<file path="src/rtl/riscv_ctrl_pkg.sv">
// ---------------------------------------------------------------------------
// riscv_ctrl_pkg
// Shared types and encodings for the multicycle RISC-V controller:
//   state_e      - controller FSM states
//   alu_ctrl_e   - ALU operation codes driven on alu_ctrl_o
//   alu_class_e  - which decode rule the ALU decoder applies in a state
//   OP_*         - opcode field values the controller dispatches on
//   SRC_A_*, SRC_B_*, RES_* - datapath mux select encodings
// ---------------------------------------------------------------------------
package riscv_ctrl_pkg;

    typedef enum logic [3:0] {
        S_IDLE   = 4'd0,
        S_FETCH  = 4'd1,
        S_DECODE = 4'd2,
        S_MEMADR = 4'd3,
        S_MEMRD  = 4'd4,
        S_MEMWB  = 4'd5,
        S_MEMWR  = 4'd6,
        S_EXECR  = 4'd7,
        S_EXECI  = 4'd8,
        S_ALUWB  = 4'd9,
        S_BRANCH = 4'd10,
        S_JAL    = 4'd11,
        S_TRAP   = 4'd12
    } state_e;

    typedef enum logic [3:0] {
        ALU_ADD = 4'd0,
        ALU_SUB = 4'd1,
        ALU_AND = 4'd2,
        ALU_OR  = 4'd3,
        ALU_XOR = 4'd4,
        ALU_SLT = 4'd5,
        ALU_SLL = 4'd6,
        ALU_SRL = 4'd7,
        ALU_SRA = 4'd8
    } alu_ctrl_e;

    // Address/branch-target/PC+4 states always add; BRANCH always subtracts;
    // EXECR and EXECI decode funct3/funct7b5 with slightly different rules.
    typedef enum logic [1:0] {
        CLS_ADD = 2'd0,
        CLS_SUB = 2'd1,
        CLS_R   = 2'd2,
        CLS_I   = 2'd3
    } alu_class_e;

    localparam logic [6:0] OP_LOAD   = 7'b0000011;
    localparam logic [6:0] OP_STORE  = 7'b0100011;
    localparam logic [6:0] OP_RTYPE  = 7'b0110011;
    localparam logic [6:0] OP_ITYPE  = 7'b0010011;
    localparam logic [6:0] OP_BRANCH = 7'b1100011;
    localparam logic [6:0] OP_JAL    = 7'b1101111;

    localparam logic [2:0] F3_BEQ = 3'b000;
    localparam logic [2:0] F3_BNE = 3'b001;

    localparam logic [1:0] SRC_A_PC    = 2'd0;
    localparam logic [1:0] SRC_A_OLDPC = 2'd1;
    localparam logic [1:0] SRC_A_RS1   = 2'd2;

    localparam logic [1:0] SRC_B_RS2  = 2'd0;
    localparam logic [1:0] SRC_B_IMM  = 2'd1;
    localparam logic [1:0] SRC_B_FOUR = 2'd2;

    localparam logic [1:0] RES_ALUOUT    = 2'd0;
    localparam logic [1:0] RES_MEMDATA   = 2'd1;
    localparam logic [1:0] RES_ALURESULT = 2'd2;

endpackage

</file>
<file path="src/rtl/multicycle_ctrl_if.sv">
// ---------------------------------------------------------------------------
// multicycle_ctrl_if
// Memory request handshake between the controller (master) and memory (slave).
//   mem_req_o   - controller requests a transfer; held high until accepted
//   mem_we_o    - write qualifier, meaningful only while mem_req_o = 1
//   mem_ready_i - memory accepts the request / returns data this cycle
// Handshake: a transfer completes on a rising edge where mem_req_o and
// mem_ready_i are both 1. mem_req_o and mem_we_o do not change while a request
// is pending; mem_ready_i while mem_req_o = 0 is ignored. Reset drops
// mem_req_o immediately, abandoning any pending request.
// ---------------------------------------------------------------------------
interface multicycle_ctrl_if;
    logic mem_req_o;
    logic mem_we_o;
    logic mem_ready_i;

    modport master (
        output mem_req_o,
        output mem_we_o,
        input  mem_ready_i
    );

    modport slave (
        input  mem_req_o,
        input  mem_we_o,
        output mem_ready_i
    );
endinterface

</file>
<file path="src/rtl/alu_decoder.sv">
// ---------------------------------------------------------------------------
// alu_decoder
// Combinational ALU operation decode.
//   cls_i      - decode rule selected by the controller state
//   funct3_i   - instr[14:12]
//   funct7b5_i - instr[30]
//   alu_ctrl_o - ALU operation
// ---------------------------------------------------------------------------
module alu_decoder
    import riscv_ctrl_pkg::*;
(
    input  alu_class_e cls_i,
    input  logic [2:0] funct3_i,
    input  logic       funct7b5_i,
    output alu_ctrl_e  alu_ctrl_o
);

    always_comb begin
        alu_ctrl_o = ALU_ADD;
        case (cls_i)
            CLS_SUB: alu_ctrl_o = ALU_SUB;
            CLS_R, CLS_I: begin
                case (funct3_i)
                    // Immediate forms have no subtract; bit 30 is part of the immediate.
                    3'b000:  alu_ctrl_o = (cls_i == CLS_R && funct7b5_i) ? ALU_SUB : ALU_ADD;
                    3'b001:  alu_ctrl_o = ALU_SLL;
                    3'b010:  alu_ctrl_o = ALU_SLT;
                    // No unsigned compare in this ALU; SLTU falls back to SLT.
                    3'b011:  alu_ctrl_o = ALU_SLT;
                    3'b100:  alu_ctrl_o = ALU_XOR;
                    3'b101:  alu_ctrl_o = funct7b5_i ? ALU_SRA : ALU_SRL;
                    3'b110:  alu_ctrl_o = ALU_OR;
                    default: alu_ctrl_o = ALU_AND;
                endcase
            end
            default: alu_ctrl_o = ALU_ADD;
        endcase
    end

endmodule

</file>
<file path="src/rtl/multicycle_ctrl.sv">
// ---------------------------------------------------------------------------
// multicycle_ctrl
// Control FSM for a multicycle RV32 subset (load/store, OP, OP-IMM, BEQ/BNE,
// JAL). Unsupported instructions park the FSM in TRAP until reset.
//   clk_i, rst_ni          - clock, asynchronous active-low reset
//   opcode_i, funct3_i,
//   funct7b5_i             - fields of the held instruction register
//   zero_i                 - ALU zero flag (branch compare)
//   mem                    - memory handshake (multicycle_ctrl_if.master)
//   adr_src_o              - memory address: 0 = PC, 1 = ALUOut
//   alu_src_a_o/_b_o       - ALU operand selects
//   alu_ctrl_o             - ALU operation
//   result_src_o           - writeback select
//   ir_write_o, pc_write_o,
//   reg_write_o            - write strobes
//   illegal_o              - sticky unsupported-instruction flag
//   instret_o              - retired instruction count (wraps)
//   state_o                - current FSM state (debug)
// ---------------------------------------------------------------------------
module multicycle_ctrl
    import riscv_ctrl_pkg::*;
(
    input  logic                     clk_i,
    input  logic                     rst_ni,
    input  logic [6:0]               opcode_i,
    input  logic [2:0]               funct3_i,
    input  logic                     funct7b5_i,
    input  logic                     zero_i,
    multicycle_ctrl_if.master        mem,
    output logic                     adr_src_o,
    output logic [1:0]               alu_src_a_o,
    output logic [1:0]               alu_src_b_o,
    output logic [3:0]               alu_ctrl_o,
    output logic [1:0]               result_src_o,
    output logic                     ir_write_o,
    output logic                     pc_write_o,
    output logic                     reg_write_o,
    output logic                     illegal_o,
    output logic [31:0]              instret_o,
    output logic [3:0]               state_o
);

    state_e      state_q, state_d;
    logic        illegal_q, illegal_d;
    logic [31:0] instret_q, instret_d;

    logic        mem_ready;
    logic        mem_req;
    logic        mem_we;
    logic        retire;
    alu_class_e  alu_cls;
    alu_ctrl_e   alu_op;

    assign mem_ready     = mem.mem_ready_i;
    assign mem.mem_req_o = mem_req;
    assign mem.mem_we_o  = mem_we;

    // ------------------------------------------------------------------
    // Next-state logic
    // ------------------------------------------------------------------
    always_comb begin
        state_d = state_q;
        case (state_q)
            S_IDLE:   state_d = S_FETCH;
            S_FETCH:  state_d = mem_ready ? S_DECODE : S_FETCH;
            S_DECODE: begin
                case (opcode_i)
                    OP_LOAD, OP_STORE: state_d = S_MEMADR;
                    OP_RTYPE:          state_d = S_EXECR;
                    OP_ITYPE:          state_d = S_EXECI;
                    OP_BRANCH:         state_d = (funct3_i == F3_BEQ || funct3_i == F3_BNE)
                                                 ? S_BRANCH : S_TRAP;
                    OP_JAL:            state_d = S_JAL;
                    default:           state_d = S_TRAP;
                endcase
            end
            // Only loads and stores reach MEMADR, so a non-store is a load.
            S_MEMADR: state_d = (opcode_i == OP_STORE) ? S_MEMWR : S_MEMRD;
            S_MEMRD:  state_d = mem_ready ? S_MEMWB : S_MEMRD;
            S_MEMWR:  state_d = mem_ready ? S_FETCH : S_MEMWR;
            S_MEMWB:  state_d = S_FETCH;
            S_EXECR:  state_d = S_ALUWB;
            S_EXECI:  state_d = S_ALUWB;
            S_ALUWB:  state_d = S_FETCH;
            S_BRANCH: state_d = S_FETCH;
            S_JAL:    state_d = S_ALUWB;
            S_TRAP:   state_d = S_TRAP;
            default:  state_d = S_TRAP;
        endcase
    end

    // An instruction retires on the edge that returns to FETCH from its last
    // state; JAL is counted once, when its ALUWB completes.
    always_comb begin
        retire = 1'b0;
        case (state_q)
            S_MEMWR:                   retire = mem_ready;
            S_MEMWB, S_ALUWB, S_BRANCH: retire = 1'b1;
            default:                   retire = 1'b0;
        endcase
    end

    assign instret_d = retire ? instret_q + 32'd1 : instret_q;
    // Set on entry so illegal_o is already high in the first TRAP cycle.
    assign illegal_d = illegal_q | (state_d == S_TRAP);

    // ------------------------------------------------------------------
    // State registers
    // ------------------------------------------------------------------
    always_ff @(posedge clk_i or negedge rst_ni) begin
        if (!rst_ni) begin
            state_q   <= S_IDLE;
            illegal_q <= 1'b0;
            instret_q <= 32'd0;
        end else begin
            state_q   <= state_d;
            illegal_q <= illegal_d;
            instret_q <= instret_d;
        end
    end

    // ------------------------------------------------------------------
    // Output decode (Moore, except FETCH strobes and BRANCH pc_write)
    // ------------------------------------------------------------------
    always_comb begin
        mem_req      = 1'b0;
        mem_we       = 1'b0;
        adr_src_o    = 1'b0;
        alu_src_a_o  = SRC_A_PC;
        alu_src_b_o  = SRC_B_RS2;
        result_src_o = RES_ALUOUT;
        ir_write_o   = 1'b0;
        pc_write_o   = 1'b0;
        reg_write_o  = 1'b0;
        alu_cls      = CLS_ADD;
        case (state_q)
            S_FETCH: begin
                mem_req     = 1'b1;
                alu_src_a_o = SRC_A_PC;
                alu_src_b_o = SRC_B_FOUR;
                // IR and PC+4 are captured only on the accepting edge.
                ir_write_o  = mem_ready;
                pc_write_o  = mem_ready;
            end
            S_DECODE: begin
                alu_src_a_o = SRC_A_OLDPC;
                alu_src_b_o = SRC_B_IMM;
            end
            S_MEMADR: begin
                alu_src_a_o = SRC_A_RS1;
                alu_src_b_o = SRC_B_IMM;
            end
            S_MEMRD: begin
                mem_req   = 1'b1;
                adr_src_o = 1'b1;
            end
            S_MEMWR: begin
                mem_req   = 1'b1;
                mem_we    = 1'b1;
                adr_src_o = 1'b1;
            end
            S_MEMWB: begin
                reg_write_o  = 1'b1;
                result_src_o = RES_MEMDATA;
            end
            S_EXECR: begin
                alu_src_a_o = SRC_A_RS1;
                alu_src_b_o = SRC_B_RS2;
                alu_cls     = CLS_R;
            end
            S_EXECI: begin
                alu_src_a_o = SRC_A_RS1;
                alu_src_b_o = SRC_B_IMM;
                alu_cls     = CLS_I;
            end
            S_ALUWB: begin
                reg_write_o  = 1'b1;
                result_src_o = RES_ALUOUT;
            end
            S_BRANCH: begin
                alu_src_a_o  = SRC_A_RS1;
                alu_src_b_o  = SRC_B_RS2;
                alu_cls      = CLS_SUB;
                result_src_o = RES_ALUOUT;
                // DECODE only lets BEQ/BNE through, so bit 0 picks the sense.
                pc_write_o   = funct3_i[0] ? ~zero_i : zero_i;
            end
            S_JAL: begin
                alu_src_a_o  = SRC_A_OLDPC;
                alu_src_b_o  = SRC_B_FOUR;
                pc_write_o   = 1'b1;
                result_src_o = RES_ALUOUT;
            end
            default: begin
                // IDLE and TRAP drive everything low.
            end
        endcase
    end

    alu_decoder u_alu_decoder (
        .cls_i      (alu_cls),
        .funct3_i   (funct3_i),
        .funct7b5_i (funct7b5_i),
        .alu_ctrl_o (alu_op)
    );

    // ALU op only matters in states that use the ALU; elsewhere it is ADD (0).
    assign alu_ctrl_o = alu_op;
    assign illegal_o  = illegal_q;
    assign instret_o  = instret_q;
    assign state_o    = state_q;

endmodule

</file>
<file path="src/flat_wrapper.sv">
// flat-port wrapper written by rule: the top's interface ports become plain ports
module multicycle_ctrl_flat import riscv_ctrl_pkg::*;
  (clk_i, rst_ni, opcode_i, funct3_i, funct7b5_i, zero_i, adr_src_o, alu_src_a_o, alu_src_b_o, alu_ctrl_o, result_src_o, ir_write_o, pc_write_o, reg_write_o, illegal_o, instret_o, state_o, mem_mem_req_o, mem_mem_we_o, mem_mem_ready_i);
  multicycle_ctrl_if mem_i ();
  input  logic clk_i;
  input  logic rst_ni;
  input  logic [6:0] opcode_i;
  input  logic [2:0] funct3_i;
  input  logic funct7b5_i;
  input  logic zero_i;
  output logic adr_src_o;
  output logic [1:0] alu_src_a_o;
  output logic [1:0] alu_src_b_o;
  output logic [3:0] alu_ctrl_o;
  output logic [1:0] result_src_o;
  output logic ir_write_o;
  output logic pc_write_o;
  output logic reg_write_o;
  output logic illegal_o;
  output logic [31:0] instret_o;
  output logic [3:0] state_o;
  output wire logic [$bits(mem_i.mem_req_o)-1:0] mem_mem_req_o;
  output wire logic [$bits(mem_i.mem_we_o)-1:0] mem_mem_we_o;
  input wire logic [$bits(mem_i.mem_ready_i)-1:0] mem_mem_ready_i;
  assign mem_mem_req_o = mem_i.mem_req_o;
  assign mem_mem_we_o = mem_i.mem_we_o;
  assign mem_i.mem_ready_i = mem_mem_ready_i;
  multicycle_ctrl u_core (.clk_i(clk_i), .rst_ni(rst_ni), .opcode_i(opcode_i), .funct3_i(funct3_i), .funct7b5_i(funct7b5_i), .zero_i(zero_i), .mem(mem_i), .adr_src_o(adr_src_o), .alu_src_a_o(alu_src_a_o), .alu_src_b_o(alu_src_b_o), .alu_ctrl_o(alu_ctrl_o), .result_src_o(result_src_o), .ir_write_o(ir_write_o), .pc_write_o(pc_write_o), .reg_write_o(reg_write_o), .illegal_o(illegal_o), .instret_o(instret_o), .state_o(state_o));
endmodule
</file>
<file path="config.mk">
export PLATFORM = asap7
export DESIGN_NAME = multicycle_ctrl_flat
export DESIGN_NICKNAME = d
export VERILOG_FILES = /design/src/rtl/riscv_ctrl_pkg.sv /design/src/rtl/multicycle_ctrl_if.sv /design/src/rtl/alu_decoder.sv /design/src/rtl/multicycle_ctrl.sv /design/src/flat_wrapper.sv
export SDC_FILE = /design/constraint.sdc
export NUM_CORES = 1
export LEC_CHECK = 0
export BUFFER_PORTS_ARGS = -buffer_cell BUFx2_ASAP7_75t_R
export CAP_MARGIN = 30
export CORE_MARGIN = 2
export CORE_UTILIZATION = 49
export CORNER = TC
export CTS_CLUSTER_SIZE = 14
export DETAILED_ROUTE_END_ITERATION = 8
export PLACE_DENSITY = 0.78
export SKIP_LAST_GASP = 1
export SYNTH_ARGS = -nofsm -noshare
export SYNTH_HDL_FRONTEND = slang
export SYNTH_SLANG_ARGS = --single-unit
</file>
<file path="constraint.sdc">
# times in ps, capacitances in fF
create_clock -name clk_i -period 300 [get_ports clk_i]
set_clock_uncertainty 5 [all_clocks]
set_input_delay 15 -clock clk_i [delete_from_list [all_inputs] [get_ports clk_i]]
set_output_delay 15 -clock clk_i [all_outputs]
set_load 3 [all_outputs]
</file>
After elaboration in Yosys (flattened, before gate mapping) --
Cells that the tools add are included.
Word-level totals: output and inout port bits 53, word-level logic and storage cells 73, register bits after elaboration 37, bits in latches 0, input port bits 15, memories 0, RAM bits 0, ROM bits 0
Operators by class: multiply operators 0, div/mod/pow operators 0, equal/unequal tests 27, reductions and logical operators 17, mux-type cells 23, $lt $le $gt $ge 0, shift operators 0, $add $sub $neg 1, bitwise logic cells 2
Operator list (count):
- $add A32 B1 Y32 const B | 1
- $pmux W4 S7 | 1
- $pmux W4 S6 | 1
- $eq A4 B4 Y1 const B | 5
- $pmux W4 S5 | 1
- $eq A4 B3 Y1 const B | 4
- $eq A7 B6 Y1 const B | 2
- $eq A7 B7 Y1 const B | 2
- $reduce_or A2 Y1 | 7
- $reduce_or A3 Y1 | 4
- $eq A3 B3 Y1 const B | 3
- $mux W1 | 9
- $eq A4 B2 Y1 const B | 2
- $pmux W2 S2 | 2
- $pmux W4 S2 | 1
- $reduce_or A4 Y1 | 2
- $eq A7 B2 Y1 const B | 1
- $eq A7 B5 Y1 const B | 1
- $eq A3 B2 Y1 const B | 2
- $mux W3 | 2
- $pmux W2 S3 | 1
- $eq A2 B2 Y1 const B | 2
- $eq A4 B1 Y1 const B | 1
- $logic_not A4 Y1 | 1
- other kinds (11) | 12

Depth between registers and ports, before layout --
Gate-level depths: netlist of the first run.
depth after elaboration 7, depth in mapped cells 8, gate-level depth less buffers 6

Modules after synthesis --
Synthesis of the first run repeated with hierarchy kept, for this count alone.
Unflattened totals: cells, all modules 257, area total of the unflattened synthesis 35.473 um2
By module, submodules not included:
- multicycle_ctrl | sequential area each 14.026 um2, times used 1, area each 33.826 um2, cells each 240
- alu_decoder | sequential area each 0.000 um2, times used 1, area each 1.648 um2, cells each 17

Least setup slack after synthesis of the first run --
OpenSTA, ideal clock, no wires.
path kind flip-flop to flip-flop, start register u_core.state_q[1] (netlist: u_core.state_o[1]), end register u_core.instret_q[31] (netlist: u_core.instret_o[31]), required time 267.2 ps, clock period less this slack 353.9 ps, setup slack -53.9 ps, arrival time 321.1 ps, buffers on the path 2, library setup time 27.8 ps, stages on the path, launching flop included 9, cell sequence DFFASRHQNx1 > BUFx12f > INVx8 > OA211x2 > OR4x2 > OR4x2 > BUFx6f > OR4x1 > XNOR2x1
Between the ends: cells in the longest elaborated chain, start to end 3, elaborated cells between the ends (all ways) 6, classes of those cells eq/ne (4); mux (1); reduce/logical (1)
RTL lines:
- start, declared | line multicycle_ctrl.sv:43 | state_e state_q, state_d;
- start signal, assigned | line multicycle_ctrl.sv:116 | state_q <= state_d;
- $eq A4 B3 Y1 / $eq A4 B4 Y1 (equally long branches) | line multicycle_ctrl.sv:96 | case (state_q)
- $reduce_or A3 Y1 | line multicycle_ctrl.sv:96
- $pmux W1 S2 (*) | line multicycle_ctrl.sv:96
- end signal, assigned | line multicycle_ctrl.sv:118 | instret_q <= instret_d;
- end, declared | line multicycle_ctrl.sv:45 | logic [31:0] instret_q, instret_d;
Mark *: on every way between the ends. The rest lies on a longest branch, timed or not. A chain may end at the register's enable or synchronous reset.

Final worst setup path of the first run --
start register u_core.state_q[0] (netlist: u_core.state_o[0]), end register u_core.instret_q[19] (netlist: u_core.instret_o[19])
Same word-level chain as after synthesis.

==> out/qor.yml, run 1 <==
status:
  outcome: "finished, violations left"
  violations: "setup timing"
layout:
  fill_cells: 318
  syn_to_final_growth_pct: 42.4
  nNetsFinal: 410
  diodes: 0
  final_common_cell: "BUFx2"
  design_area_um2: 47.5
  layout-drive-gt1-share: 0.508
  final_cell_mix: "BUFx2, INVx1, BUFx3"
sta:
  min_period_ps: 336
  relSlewSlack: 0.537
  fin_ws_ps: -36.2
  setup_viol_count_final: 37
  tns_ps: -783
  max_freq_mhz: 2970
  hold_slack_ps: 10.9
  min_period_over_period: 1.12
  hold_violations: 0
  slew_violations: 0
  worstMarginPinSlew_ps: 148
  rsz0062_at_grt: "true"
die:
  core_area_um2: 63.8
  pin_count: 68
  start_util: 0.523
  dieArea_um2: 150
  die_h_um: 12.3
  die_w_um: 12.3
  fp-row-count: 29
critical_path:
  cp-end-kind: "flip-flop"
  worstPathCellList: "BUFx3 -> XNOR2x2 -> OR4x2 -> OR4x1 -> BUFx3 -> OR3x1 -> XNOR2x1"
  critPathMaxStageDelay_ps: 71
  crit_type: "reg2reg"
  critical_path_buf_inv_count: 2
  startpoint_type: "flip-flop"
  cp.arrival_ps: 364
  cpLargestDelayFamily: "simple AND/OR/NAND/NOR gates"
  slowest_stage: "DFFASRHQNx1"
  required_ps: 327
  cp_max_fo: 5
  critPathMostFrequentCell: "BUFx3"
cts:
  clock-sinks: 37
  clock-root-buffer: "BUFx2"
  insertion_delay_ps: 54
  clockBufferDepth: 2
  clk_pin_slew_ps: 34
  htree_levels: 2
  cts_tree: "built"
  numCtsBuffers: 5
synth:
  synth_cell_types: 29
  synth_area_per_cell_um2: 0.140
  yosysSeqAreaShare: 0.420
  synthSimpleGateAreaFrac: 0.228
  synth_seq_cells: 37
  synth_cells: 238
  synthAdderAreaFrac: 0
  synth_compound_area_frac: 0.110
  synth_warnings: 1
  synth_comb_area_leader: "simple AND/OR/NAND/NOR gates"
  synth_area_um2: 33.4
  synthXorXnorAreaFrac: 0.152
pwr:
  pwr-share-comb: 0.602
  peakVddDrop_mv: 4.46
  power.switching_mw: 0.254
  p_per_area_nw_per_um2: 14300
  p_leak_nw: 45.3
  swShare: 0.373
  seqPwrFrac: 0.258
  total_power_mw: 0.681
  p_int_mw: 0.427
  power.share.clock: 0.139
placed_design:
  dp_hpwl_um: 576
  gp_congestion: 0.547
  place_area_um2: 43.6
  numPortBuffers: 66
  place_ws_ps: -40.5
route:
  drt_iter0_drc: 90
  antenna_left: 0
  routedWlPerCell_um: 1.65
  dr_total_vias: 2742
  dr.pass1.iters: 2
  routed_wl_um: 747
  drc_errors: 0
  via_per_inst: 6.04
global_route:
  grt_pass1_vias: 2519
  grt_max_degree: 34
  track_usage: 0.0596
  gr-total-overflow: 0
  grt_pass1_wl_mm: 1.19
job:
  max-cap-violations: 0
min_path:
  hp-class: "in2async"
## worst min-delay path: stages
cell,delay [ps]
BUFx2,13
BUFx2,16
BUFx2,16
BUFx2,17
BUFx2,23
## synthesized netlist by cell type (all sizes together)
| cell | n | area share |
|---|---|---|
| OA211 | 5 | 0.017 |
| AO21 | 10 | 0.026 |
| OR2 | 2 | 0.0052 |
| AO222 | 1 | 0.0052 |
| AO221 | 1 | 0.0044 |
| OR5 | 4 | 0.014 |
| TIELO | 1 | 0.0013 |
| NOR2 | 7 | 0.018 |
| AND5 | 2 | 0.0070 |
| OAI21 | 7 | 0.024 |
| XOR2 | 1 | 0.0048 |
| AND4 | 3 | 0.0092 |
| OR4 | 15 | 0.049 |
| OR3 | 14 | 0.037 |
| OA22 | 1 | 0.0044 |
| OA21 | 9 | 0.028 |
| AND2 | 17 | 0.045 |
| NAND2 | 3 | 0.0079 |
| AND3 | 14 | 0.037 |
| TIEHI | 1 | 0.0013 |
| BUF | 8 | 0.025 |
| XNOR2 | 30 | 0.15 |
| INV | 45 | 0.062 |
| DFFASRHQN | 37 | 0.42 |
## state kept, by name, summed over array words and instances (netlist names)
name              flops
u_core.instret_o     32
u_core.state_o        4
u_core.illegal_o      1
## power groups by stage
stage                     logic (mW)  clock network [mW]  registers [mW]
after detailed placement       0.357                   0           0.180
final                          0.410              0.0950           0.176
after global placement         0.354                   0           0.180
after floorplan                0.235                   0           0.186
after CTS                      0.363              0.0952           0.176
after global routing           0.428              0.0996           0.178
## worst paths after layout
| kind | slack (ps) | depth (start not counted) | start | endpoint |
|---|---|---|---|---|
| worst max-delay path | -36 | 7 | u_core.state_o[0]$_DFF_PN0_ | u_core.instret_o[19]$_DFFE_PN0P_ |
| worst min-delay path | 11 | 5 | rst_ni | u_core.state_o[1]$_DFF_PN0_ |
| max in group asynchronous | 212 | 5 | rst_ni | u_core.instret_o[6]$_DFFE_PN0P_ |
| min in group clk_i | 13 | 4 | opcode_i[4] | u_core.state_o[3]$_DFF_PN0_ |
| worst max register to register | -36 | 7 | u_core.state_o[0]$_DFF_PN0_ | u_core.instret_o[19]$_DFFE_PN0P_ |
| worst min register to register | 60 | 2 | u_core.instret_o[31]$_DFFE_PN0P_ | u_core.instret_o[31]$_DFFE_PN0P_ |
## stage by stage
step	std cells	util
finish	454	0.744
global route	454	0.744
CTS	443	0.714
detailed placement	423	0.682
global placement	423	0.682
floorplan	274	-
## area by class of cell
cell class	instances	area, µm²	area share
clock buffers	8	0.846	0.0178
inverters	45	2.17	0.0457
multi-input cells	147	16.7	0.351
flip-flops and latches	37	14.0	0.295
well taps	58	1.69	0.0356
tie cells	38	1.66	0.0350
repair buffers	121	10.4	0.219
## kinds of logic after synthesis
group / Yosys count
other: 2
AOI/OAI and AO/OA: 34
buffers and inverters: 53
and+or+nand+nor: 81
xor gates and xnor gates: 31
DFF: 37
## routing by layer
layer	up-vias	wire length, µm	GRT usage	share of wire
M4	46	75	0.0255	0.10
M3	176	368	0.122	0.49
M1	1052	-	-	-
M5	0	42	0.0234	0.056
M2	1468	261	0.119	0.35
M6	0	0	0	0
M7	-	0	0	0
## what timing repair did
item | CTS | global route
hold buffers | 6 | 0
setup endpoints to repair | 30 | 34
resized for setup | 7 | 23
pin swaps | 11 | 13
setup buffers | 5 | 11
cloned | 1 | 0
hold endpoints to repair | 38 | 0
(Power assumes the default switching activity.)
==> run 2: changes to the inputs <==
--- a/config.mk
+++ b/config.mk
@@ -7,12 +7,13 @@
 export LEC_CHECK = 0
 export BUFFER_PORTS_ARGS = -buffer_cell BUFx2_ASAP7_75t_R
 export CAP_MARGIN = 30
+export CORE_ASPECT_RATIO = 1.4
 export CORE_MARGIN = 2
-export CORE_UTILIZATION = 49
+export CORE_UTILIZATION = 54
 export CORNER = TC
 export CTS_CLUSTER_SIZE = 14
 export DETAILED_ROUTE_END_ITERATION = 8
-export PLACE_DENSITY = 0.78
+export PLACE_DENSITY = 0.82
 export SKIP_LAST_GASP = 1
 export SYNTH_ARGS = -nofsm -noshare
 export SYNTH_HDL_FRONTEND = slang
==> constraint.sdc (replaced) <==
# times in ps, capacitances in fF
create_clock -name clk_i -period 330 [get_ports clk_i]
set_clock_uncertainty 5 [all_clocks]
set_input_delay 16.5 -clock clk_i [delete_from_list [all_inputs] [get_ports clk_i]]
set_output_delay 16.5 -clock clk_i [all_outputs]
set_load 3 [all_outputs]
==> run 2 against run 1 <==
  * The run now ends clean
  * Critical endpoint is now u_core.instret_o[29]$_DFFE_PN0P_
  * Flip-flop and latch count is the same
  * Critical path type unchanged
  * Cell count down 2.2%
  * Hold slack improved by 1.4 ps
  * Non-clock buffer count is 18 lower
==> out/qor.yml, run 2 (same netlist as run 1, synthesis figures left out) <==
layout:
  largest_reg_flops: 32  # unchanged
  final_common_cell: "BUFx2"
  design_area_um2: 45.5  # -4.3%
  diodes: 0  # unchanged
  final_cell_mix: "BUFx2, INVx1, DFFASRHQNx1, TIEHIx1, BUFx3"
  layout-drive-gt1-share: 0.489  # -0.0182
  syn_to_final_growth_pct: 36.3
  nNetsFinal: 392  # -4.4%
  final-instance-count-excl-fill: 444  # -2.2%
  finish.utilization: 0.775  # +0.0307
critical_path:
  rrSetupSlack_ps: 0.2  # +36 ps
  rr_worst_depth: 7  # unchanged
  r2r-start: "u_core.state_o[1]$_DFF_PN0_"
  crit_type: "reg2reg"
  startpoint: "u_core.state_o[1]$_DFF_PN0_"
  required_ps: 361  # +33 ps
  r2r_end: "u_core.instret_o[29]$_DFFE_PN0P_"
  startpoint_type: "flip-flop"
  cp-endpoint: "u_core.instret_o[29]$_DFFE_PN0P_"
  cp-end-kind: "flip-flop"
  cp_max_fo: 6  # +1
  cp.arrival_ps: 361  # -3 ps
die:
  fp-row-count: 33  # +14%
  core_area_um2: 58.7  # -8.1%
  pin_count: 68  # unchanged
  start_util: 0.569  # +0.0458
  dieArea_um2: 142  # -5.7%
  die_w_um: 10.6  # -13%
  die_h_um: 13.3  # +8.6%
pwr:
  total_power_mw: 0.577  # -15%
  swShare: 0.378  # +0.00561
  seqPwrFrac: 0.280  # +0.022
  pwr-share-comb: 0.565  # -0.037
  p_int_mw: 0.359  # -16%
  peakVddDrop_mv: 3.22  # -28%
  power.share.clock: 0.156  # +0.017
  power.switching_mw: 0.218  # -14%
  p_leak_nw: 40.8  # -10%
  p_per_area_nw_per_um2: 12700  # -11%
job:
  max-cap-violations: 0  # unchanged
sta:
  tns_ps: 0  # +783 ps
  slew_violations: 0  # unchanged
  min_period_ps: 330  # -6.35 ps
  max_freq_mhz: 3030  # +1.9%
  hold_violations: 0  # unchanged
  worstMarginPinSlew_ps: 158  # +9.53 ps
  min_period_over_period: 0.999  # -0.121
  setup_viol_count_final: 0  # -100%
  relSlewSlack: 0.507  # -0.0298
  rsz0062_at_grt: "true"
route:
  drc_errors: 0  # unchanged
  routed_wl_um: 739  # -1.1%
  via_per_inst: 5.96  # -1.3%
  dr.pass1.iters: 2  # unchanged
  antenna_left: 0  # unchanged
  dr_total_vias: 2647  # -3.5%
  wl_m4_um: 85  # +13%
  wl_m2_um: 233  # -11%
  m3_length_um: 392  # +6.5%
  routedWlPerCell_um: 1.66  # +1.2%
  drt_iter0_drc: 52  # -42%
global_route:
  grt_pass1_vias: 2575  # +2.2%
  grt_max_degree: 37  # +8.8%
  gr-total-overflow: 0  # unchanged
  track_usage: 0.0656  # +0.00602
  grt_pass1_wl_mm: 1.23  # +3.0%
placed_design:
  numPortBuffers: 66  # unchanged
  place_area_um2: 43.3  # -0.50%
  dp_hpwl_um: 602  # +4.6%
  placed_cells: 426  # +0.71%
  gp_congestion: 0.592  # +8.1%
cts:
  htree_levels: 2  # unchanged
  numCtsBuffers: 5  # unchanged
  insertion_delay_ps: 52  # -2 ps
  clock-root-buffer: "BUFx2"
  clk_pin_slew_ps: 32  # -3 ps
  clock-sinks: 37  # unchanged
  cts_tree: "built"
  clockBufferDepth: 2  # unchanged
status:
  outcome: "finished clean"
min_path:
  hp-class: "in2async"
==> run 2: area by class of cell <==
class	instances	area [µm²]
Multi-Input combinational cell	147	16.7
Sequential cell	37	14.0
Fill cell	303	13.2
Timing Repair Buffer	103	8.16
Inverter	45	2.08
Tap cell	66	1.92
Tie cell	38	1.66
Clock buffer	8	0.919
==> run 2: what timing repair did <==
item,CTS,global route
setup buffers,4,1
pin swaps,6,12
hold buffers,3,1
gates resized for setup,5,4
endpoints found under the hold margin,37,1
gates cloned,1,0
setup endpoints to repair,12,17
==> run 2: routing by layer <==
layer / track usage / part of all wire / vias to the layer above
M3: 0.142 / 0.53 / 168
M2: 0.120 / 0.32 / 1427
M6: 0 / 0 / 0
M4: 0.0345 / 0.12 / 32
M5: 0.0228 / 0.038 / 0
M7: 0 / 0 / -
M1: - / - / 1020
==> run 2: per-stage QoR <==
stage | setup slack [ps] | hold WS, ps
floorplan | -16.3 | -9.66
global placement | -0.380 | 44.9
detailed placement | -2.92 | 45.1
CTS | -1.92 | 0.671
global route | -8.16 | 12.5
finish | 0.195 | 12.3
==> run 2: power by group through the flow <==
stage | registers (mW) | logic, mW | clock network, mW
detailed placement | 0.166 | 0.317 | 0
CTS | 0.162 | 0.327 | 0.0909
floorplan | 0.169 | 0.213 | 0
finish | 0.161 | 0.326 | 0.0897
global route | 0.164 | 0.342 | 0.0943
global placement | 0.165 | 0.315 | 0
==> run 2: how the worst min path moves through the flow <==
stage	startpoint	depth (start not counted)	endpoint	slack [ps]
6_report	rst_ni	3	u_core.instret_o[29]$_DFFE_PN0P_	12
4_1_cts	opcode_i[5]	3	u_core.state_o[3]$_DFF_PN0_	0.7
3_3_place_gp	rst_ni	1	u_core.instret_o[30]$_DFFE_PN0P_	45
3_5_place_dp	rst_ni	1	u_core.instret_o[31]$_DFFE_PN0P_	45
5_1_grt	mem_mem_ready_i	3	u_core.state_o[1]$_DFF_PN0_	12
2_1_floorplan	rst_ni	0	u_core.illegal_o$_DFF_PN0_	-10
==> run 2: critical path, stage by stage, from the launching register on <==
cell and delay [ps]:
DFFASRHQNx1 63, BUFx6f 23, INVx8 6, OA211x2 31, OR4x2 47, OR4x2 58
OR4x2 49, XNOR2x2 29
==> run 3: changes to the inputs <==
--- a/config.mk
+++ b/config.mk
@@ -9,11 +9,12 @@
 export CAP_MARGIN = 30
 export CORE_ASPECT_RATIO = 1.4
 export CORE_MARGIN = 2
-export CORE_UTILIZATION = 54
+export CORE_UTILIZATION = 45
 export CORNER = TC
 export CTS_CLUSTER_SIZE = 14
 export DETAILED_ROUTE_END_ITERATION = 8
-export PLACE_DENSITY = 0.82
+export HOLD_SLACK_MARGIN = 12.0
+export PLACE_DENSITY = 0.7
 export SKIP_LAST_GASP = 1
 export SYNTH_ARGS = -nofsm -noshare
 export SYNTH_HDL_FRONTEND = slang
==> run 3 against run 2 <==
  * The flow now finishes with violations (setup timing)
  * Setup slack worse by 3.0 ps
  * Cell count rose by 1.1%
  * Via count fell by 3.7%
  * Core utilization is 14 points lower
  * First-iteration DRC count increased by 81%
  * Maximum frequency shrank 0.91%
==> out/qor.yml, run 3 (same netlist as run 1, synthesis figures left out) <==
pwr:
  pwr-share-comb: 0.560  # -0.005
  peakVddDrop_mv: 2.94  # -8.7%
  seqPwrFrac: 0.282  # +0.002
  p_leak_nw: 39.8  # -2.2%
  p_per_area_nw_per_um2: 12600  # -0.84%
  power.share.clock: 0.158  # +0.002
  p_int_mw: 0.354  # -1.4%
  swShare: 0.379  # +0.000872
  power.switching_mw: 0.216  # -1.0%
critical_path:
  cp_max_fo: 7  # +1
  startpoint_type: "flip-flop"
  cp-end-kind: "flip-flop"
  r2r-start: "u_core.state_o[1]$_DFF_PN0_"
  startpoint: "u_core.state_o[1]$_DFF_PN0_"
  cp.arrival_ps: 364  # +4 ps
  crit_type: "reg2reg"
  required_ps: 361  # about the same
route:
  dr.pass1.iters: 4  # +2
  via_per_inst: 5.67  # -4.8%
  dr_total_vias: 2548  # -3.7%
  drt_iter0_drc: 94  # +81%
  m3_length_um: 373  # -4.8%
  antenna_left: 0  # unchanged
  drc_errors: 0  # unchanged
  routed_wl_um: 725  # -1.9%
  wl_m4_um: 83  # -2.4%
  wl_m2_um: 236  # +1.3%
  routedWlPerCell_um: 1.61  # -3.0%
layout:
  largest_reg_flops: 32  # unchanged
  fill_cells: 444  # +47%
  diodes: 0  # unchanged
  layout-drive-gt1-share: 0.477  # -0.0121
  syn_to_final_growth_pct: 35.8
  final_common_cell: "BUFx2"
  nNetsFinal: 389  # -0.77%
  finish.utilization: 0.632  # -0.143
  final_cell_mix: "BUFx2, INVx1, DFFASRHQNx1, TIEHIx1, BUFx3"
min_path:
  min_from: "opcode_i[5]"
  hp-class: "in2reg"
die:
  pin_count: 68  # unchanged
  dieArea_um2: 160  # +13%
  die_h_um: 14.2  # +6.7%
  core_area_um2: 71.7  # +22%
  die_w_um: 11.3  # +6.0%
  fp-row-count: 37  # +12%
  start_util: 0.465  # -0.103
sta:
  slew_violations: 0  # unchanged
  setup_viol_count_final: 5  # +5
  min_period_over_period: 1.01  # +0.00918
  hold_violations: 0  # unchanged
  max_freq_mhz: 3000  # -0.91%
  relSlewSlack: 0.491  # -0.0164
  rsz0062_at_grt: "true"
  worstMarginPinSlew_ps: 163  # +5.24 ps
  min_period_ps: 333  # +3.03 ps
  fin_ws_ps: -2.83  # -3.03 ps
global_route:
  track_usage: 0.0573  # -0.00831
  grt_max_degree: 38  # +2.7%
  gr-total-overflow: 0  # unchanged
  grt_pass1_wl_mm: 1.19  # -2.9%
  grt_pass1_vias: 2520  # -2.1%
cts:
  clock-sinks: 37  # unchanged
  clockBufferDepth: 2  # unchanged
  insertion_delay_ps: 53  # about the same
  clock-root-buffer: "BUFx2"
  htree_levels: 2  # unchanged
  numCtsBuffers: 5  # unchanged
  cts_tree: "built"
  clk_pin_slew_ps: 31  # about the same
placed_design:
  numPortBuffers: 66  # unchanged
  dp_hpwl_um: 600  # -0.30%
  place_ws_ps: -18.3  # -15.4 ps
  gp_congestion: 0.586  # -1.0%
status:
  violations: "setup timing"
  outcome: "finished, violations left"
job:
  max-cap-violations: 0  # unchanged
==> run 3: final timing paths <==
| kind | slack [ps] | endpoint | cells after the start |
|---|---|---|---|
| setup / recovery | -3 | u_core.instret_o[24]$_DFFE_PN0P_ | 6 |
| hold / removal | 16 | u_core.state_o[3]$_DFF_PN0_ | 4 |
| min in group asynchronous | 24 | u_core.instret_o[10]$_DFFE_PN0P_ | 4 |
| setup reg to reg | -3 | u_core.instret_o[24]$_DFFE_PN0P_ | 6 |
| max in group asynchronous | 255 | u_core.instret_o[30]$_DFFE_PN0P_ | 4 |
| hold reg to reg | 60 | u_core.instret_o[31]$_DFFE_PN0P_ | 2 |
==> run 3: routing by layer <==
metal | track usage | vias to the layer above
M7 | 0 | -
M5 | 0.0189 | 2
M4 | 0.0320 | 36
M1 | - | 1013
M6 | 0 | 0
M3 | 0.124 | 119
M2 | 0.103 | 1378
==> run 3: critical path: stages, from the launching register on <==
cell and delay, ps:
DFFASRHQNx1 63, BUFx6f 23, XNOR2x2 36, OR4x2 49
OR4x2 59, OR5x1 50, XNOR2x2 30
==> run 3: power by group through the flow <==
stage               registers, mW  clock network (mW)  logic (mW)
floorplan                   0.169                   0       0.213
global placement            0.168                   0       0.309
detailed placement          0.168                   0       0.310
CTS                         0.161              0.0911       0.322
global route                0.162              0.0957       0.334
finish                      0.161              0.0900       0.319
==> run 3: layout make-up <==
cell class	instances	area (µm²)	share of cell area
Tie cell	38	1.66	0.0367
Sequential cell	37	14.0	0.310
Timing Repair Buffer	100	7.84	0.173
Tap cell	74	2.16	0.0476
Clock buffer	8	0.919	0.0203
Multi-Input combinational cell	147	16.6	0.367
Inverter	45	2.07	0.0457
==> run 3: repair_timing <==
| action | in CTS | in global routing |
|---|---|---|
| endpoints found under the hold margin | 38 | 4 |
| endpoints found under the setup margin | 21 | 9 |
| pin swaps | 3 | 5 |
| hold buffers | 3 | 2 |
| resized for setup | 5 | 1 |
| gates cloned | 1 | 0 |
| setup buffers | 4 | 0 |
==> run 3: metrics by stage <==
stage          power [mW]  instance area (µm²)  std cells  TNS, ps  hold WS, ps
6_report            0.570                 45.3        449    -8.30         16.4
3_3_place_gp        0.476                 43.3        431    -98.5         45.8
4_1_cts             0.574                 45.1        447    -12.6         12.1
2_1_floorplan       0.383                 34.9        274    -66.1        -9.66
3_5_place_dp        0.478                 43.3        431     -133         45.3
5_1_grt             0.592                 45.3        449    -50.7         13.0
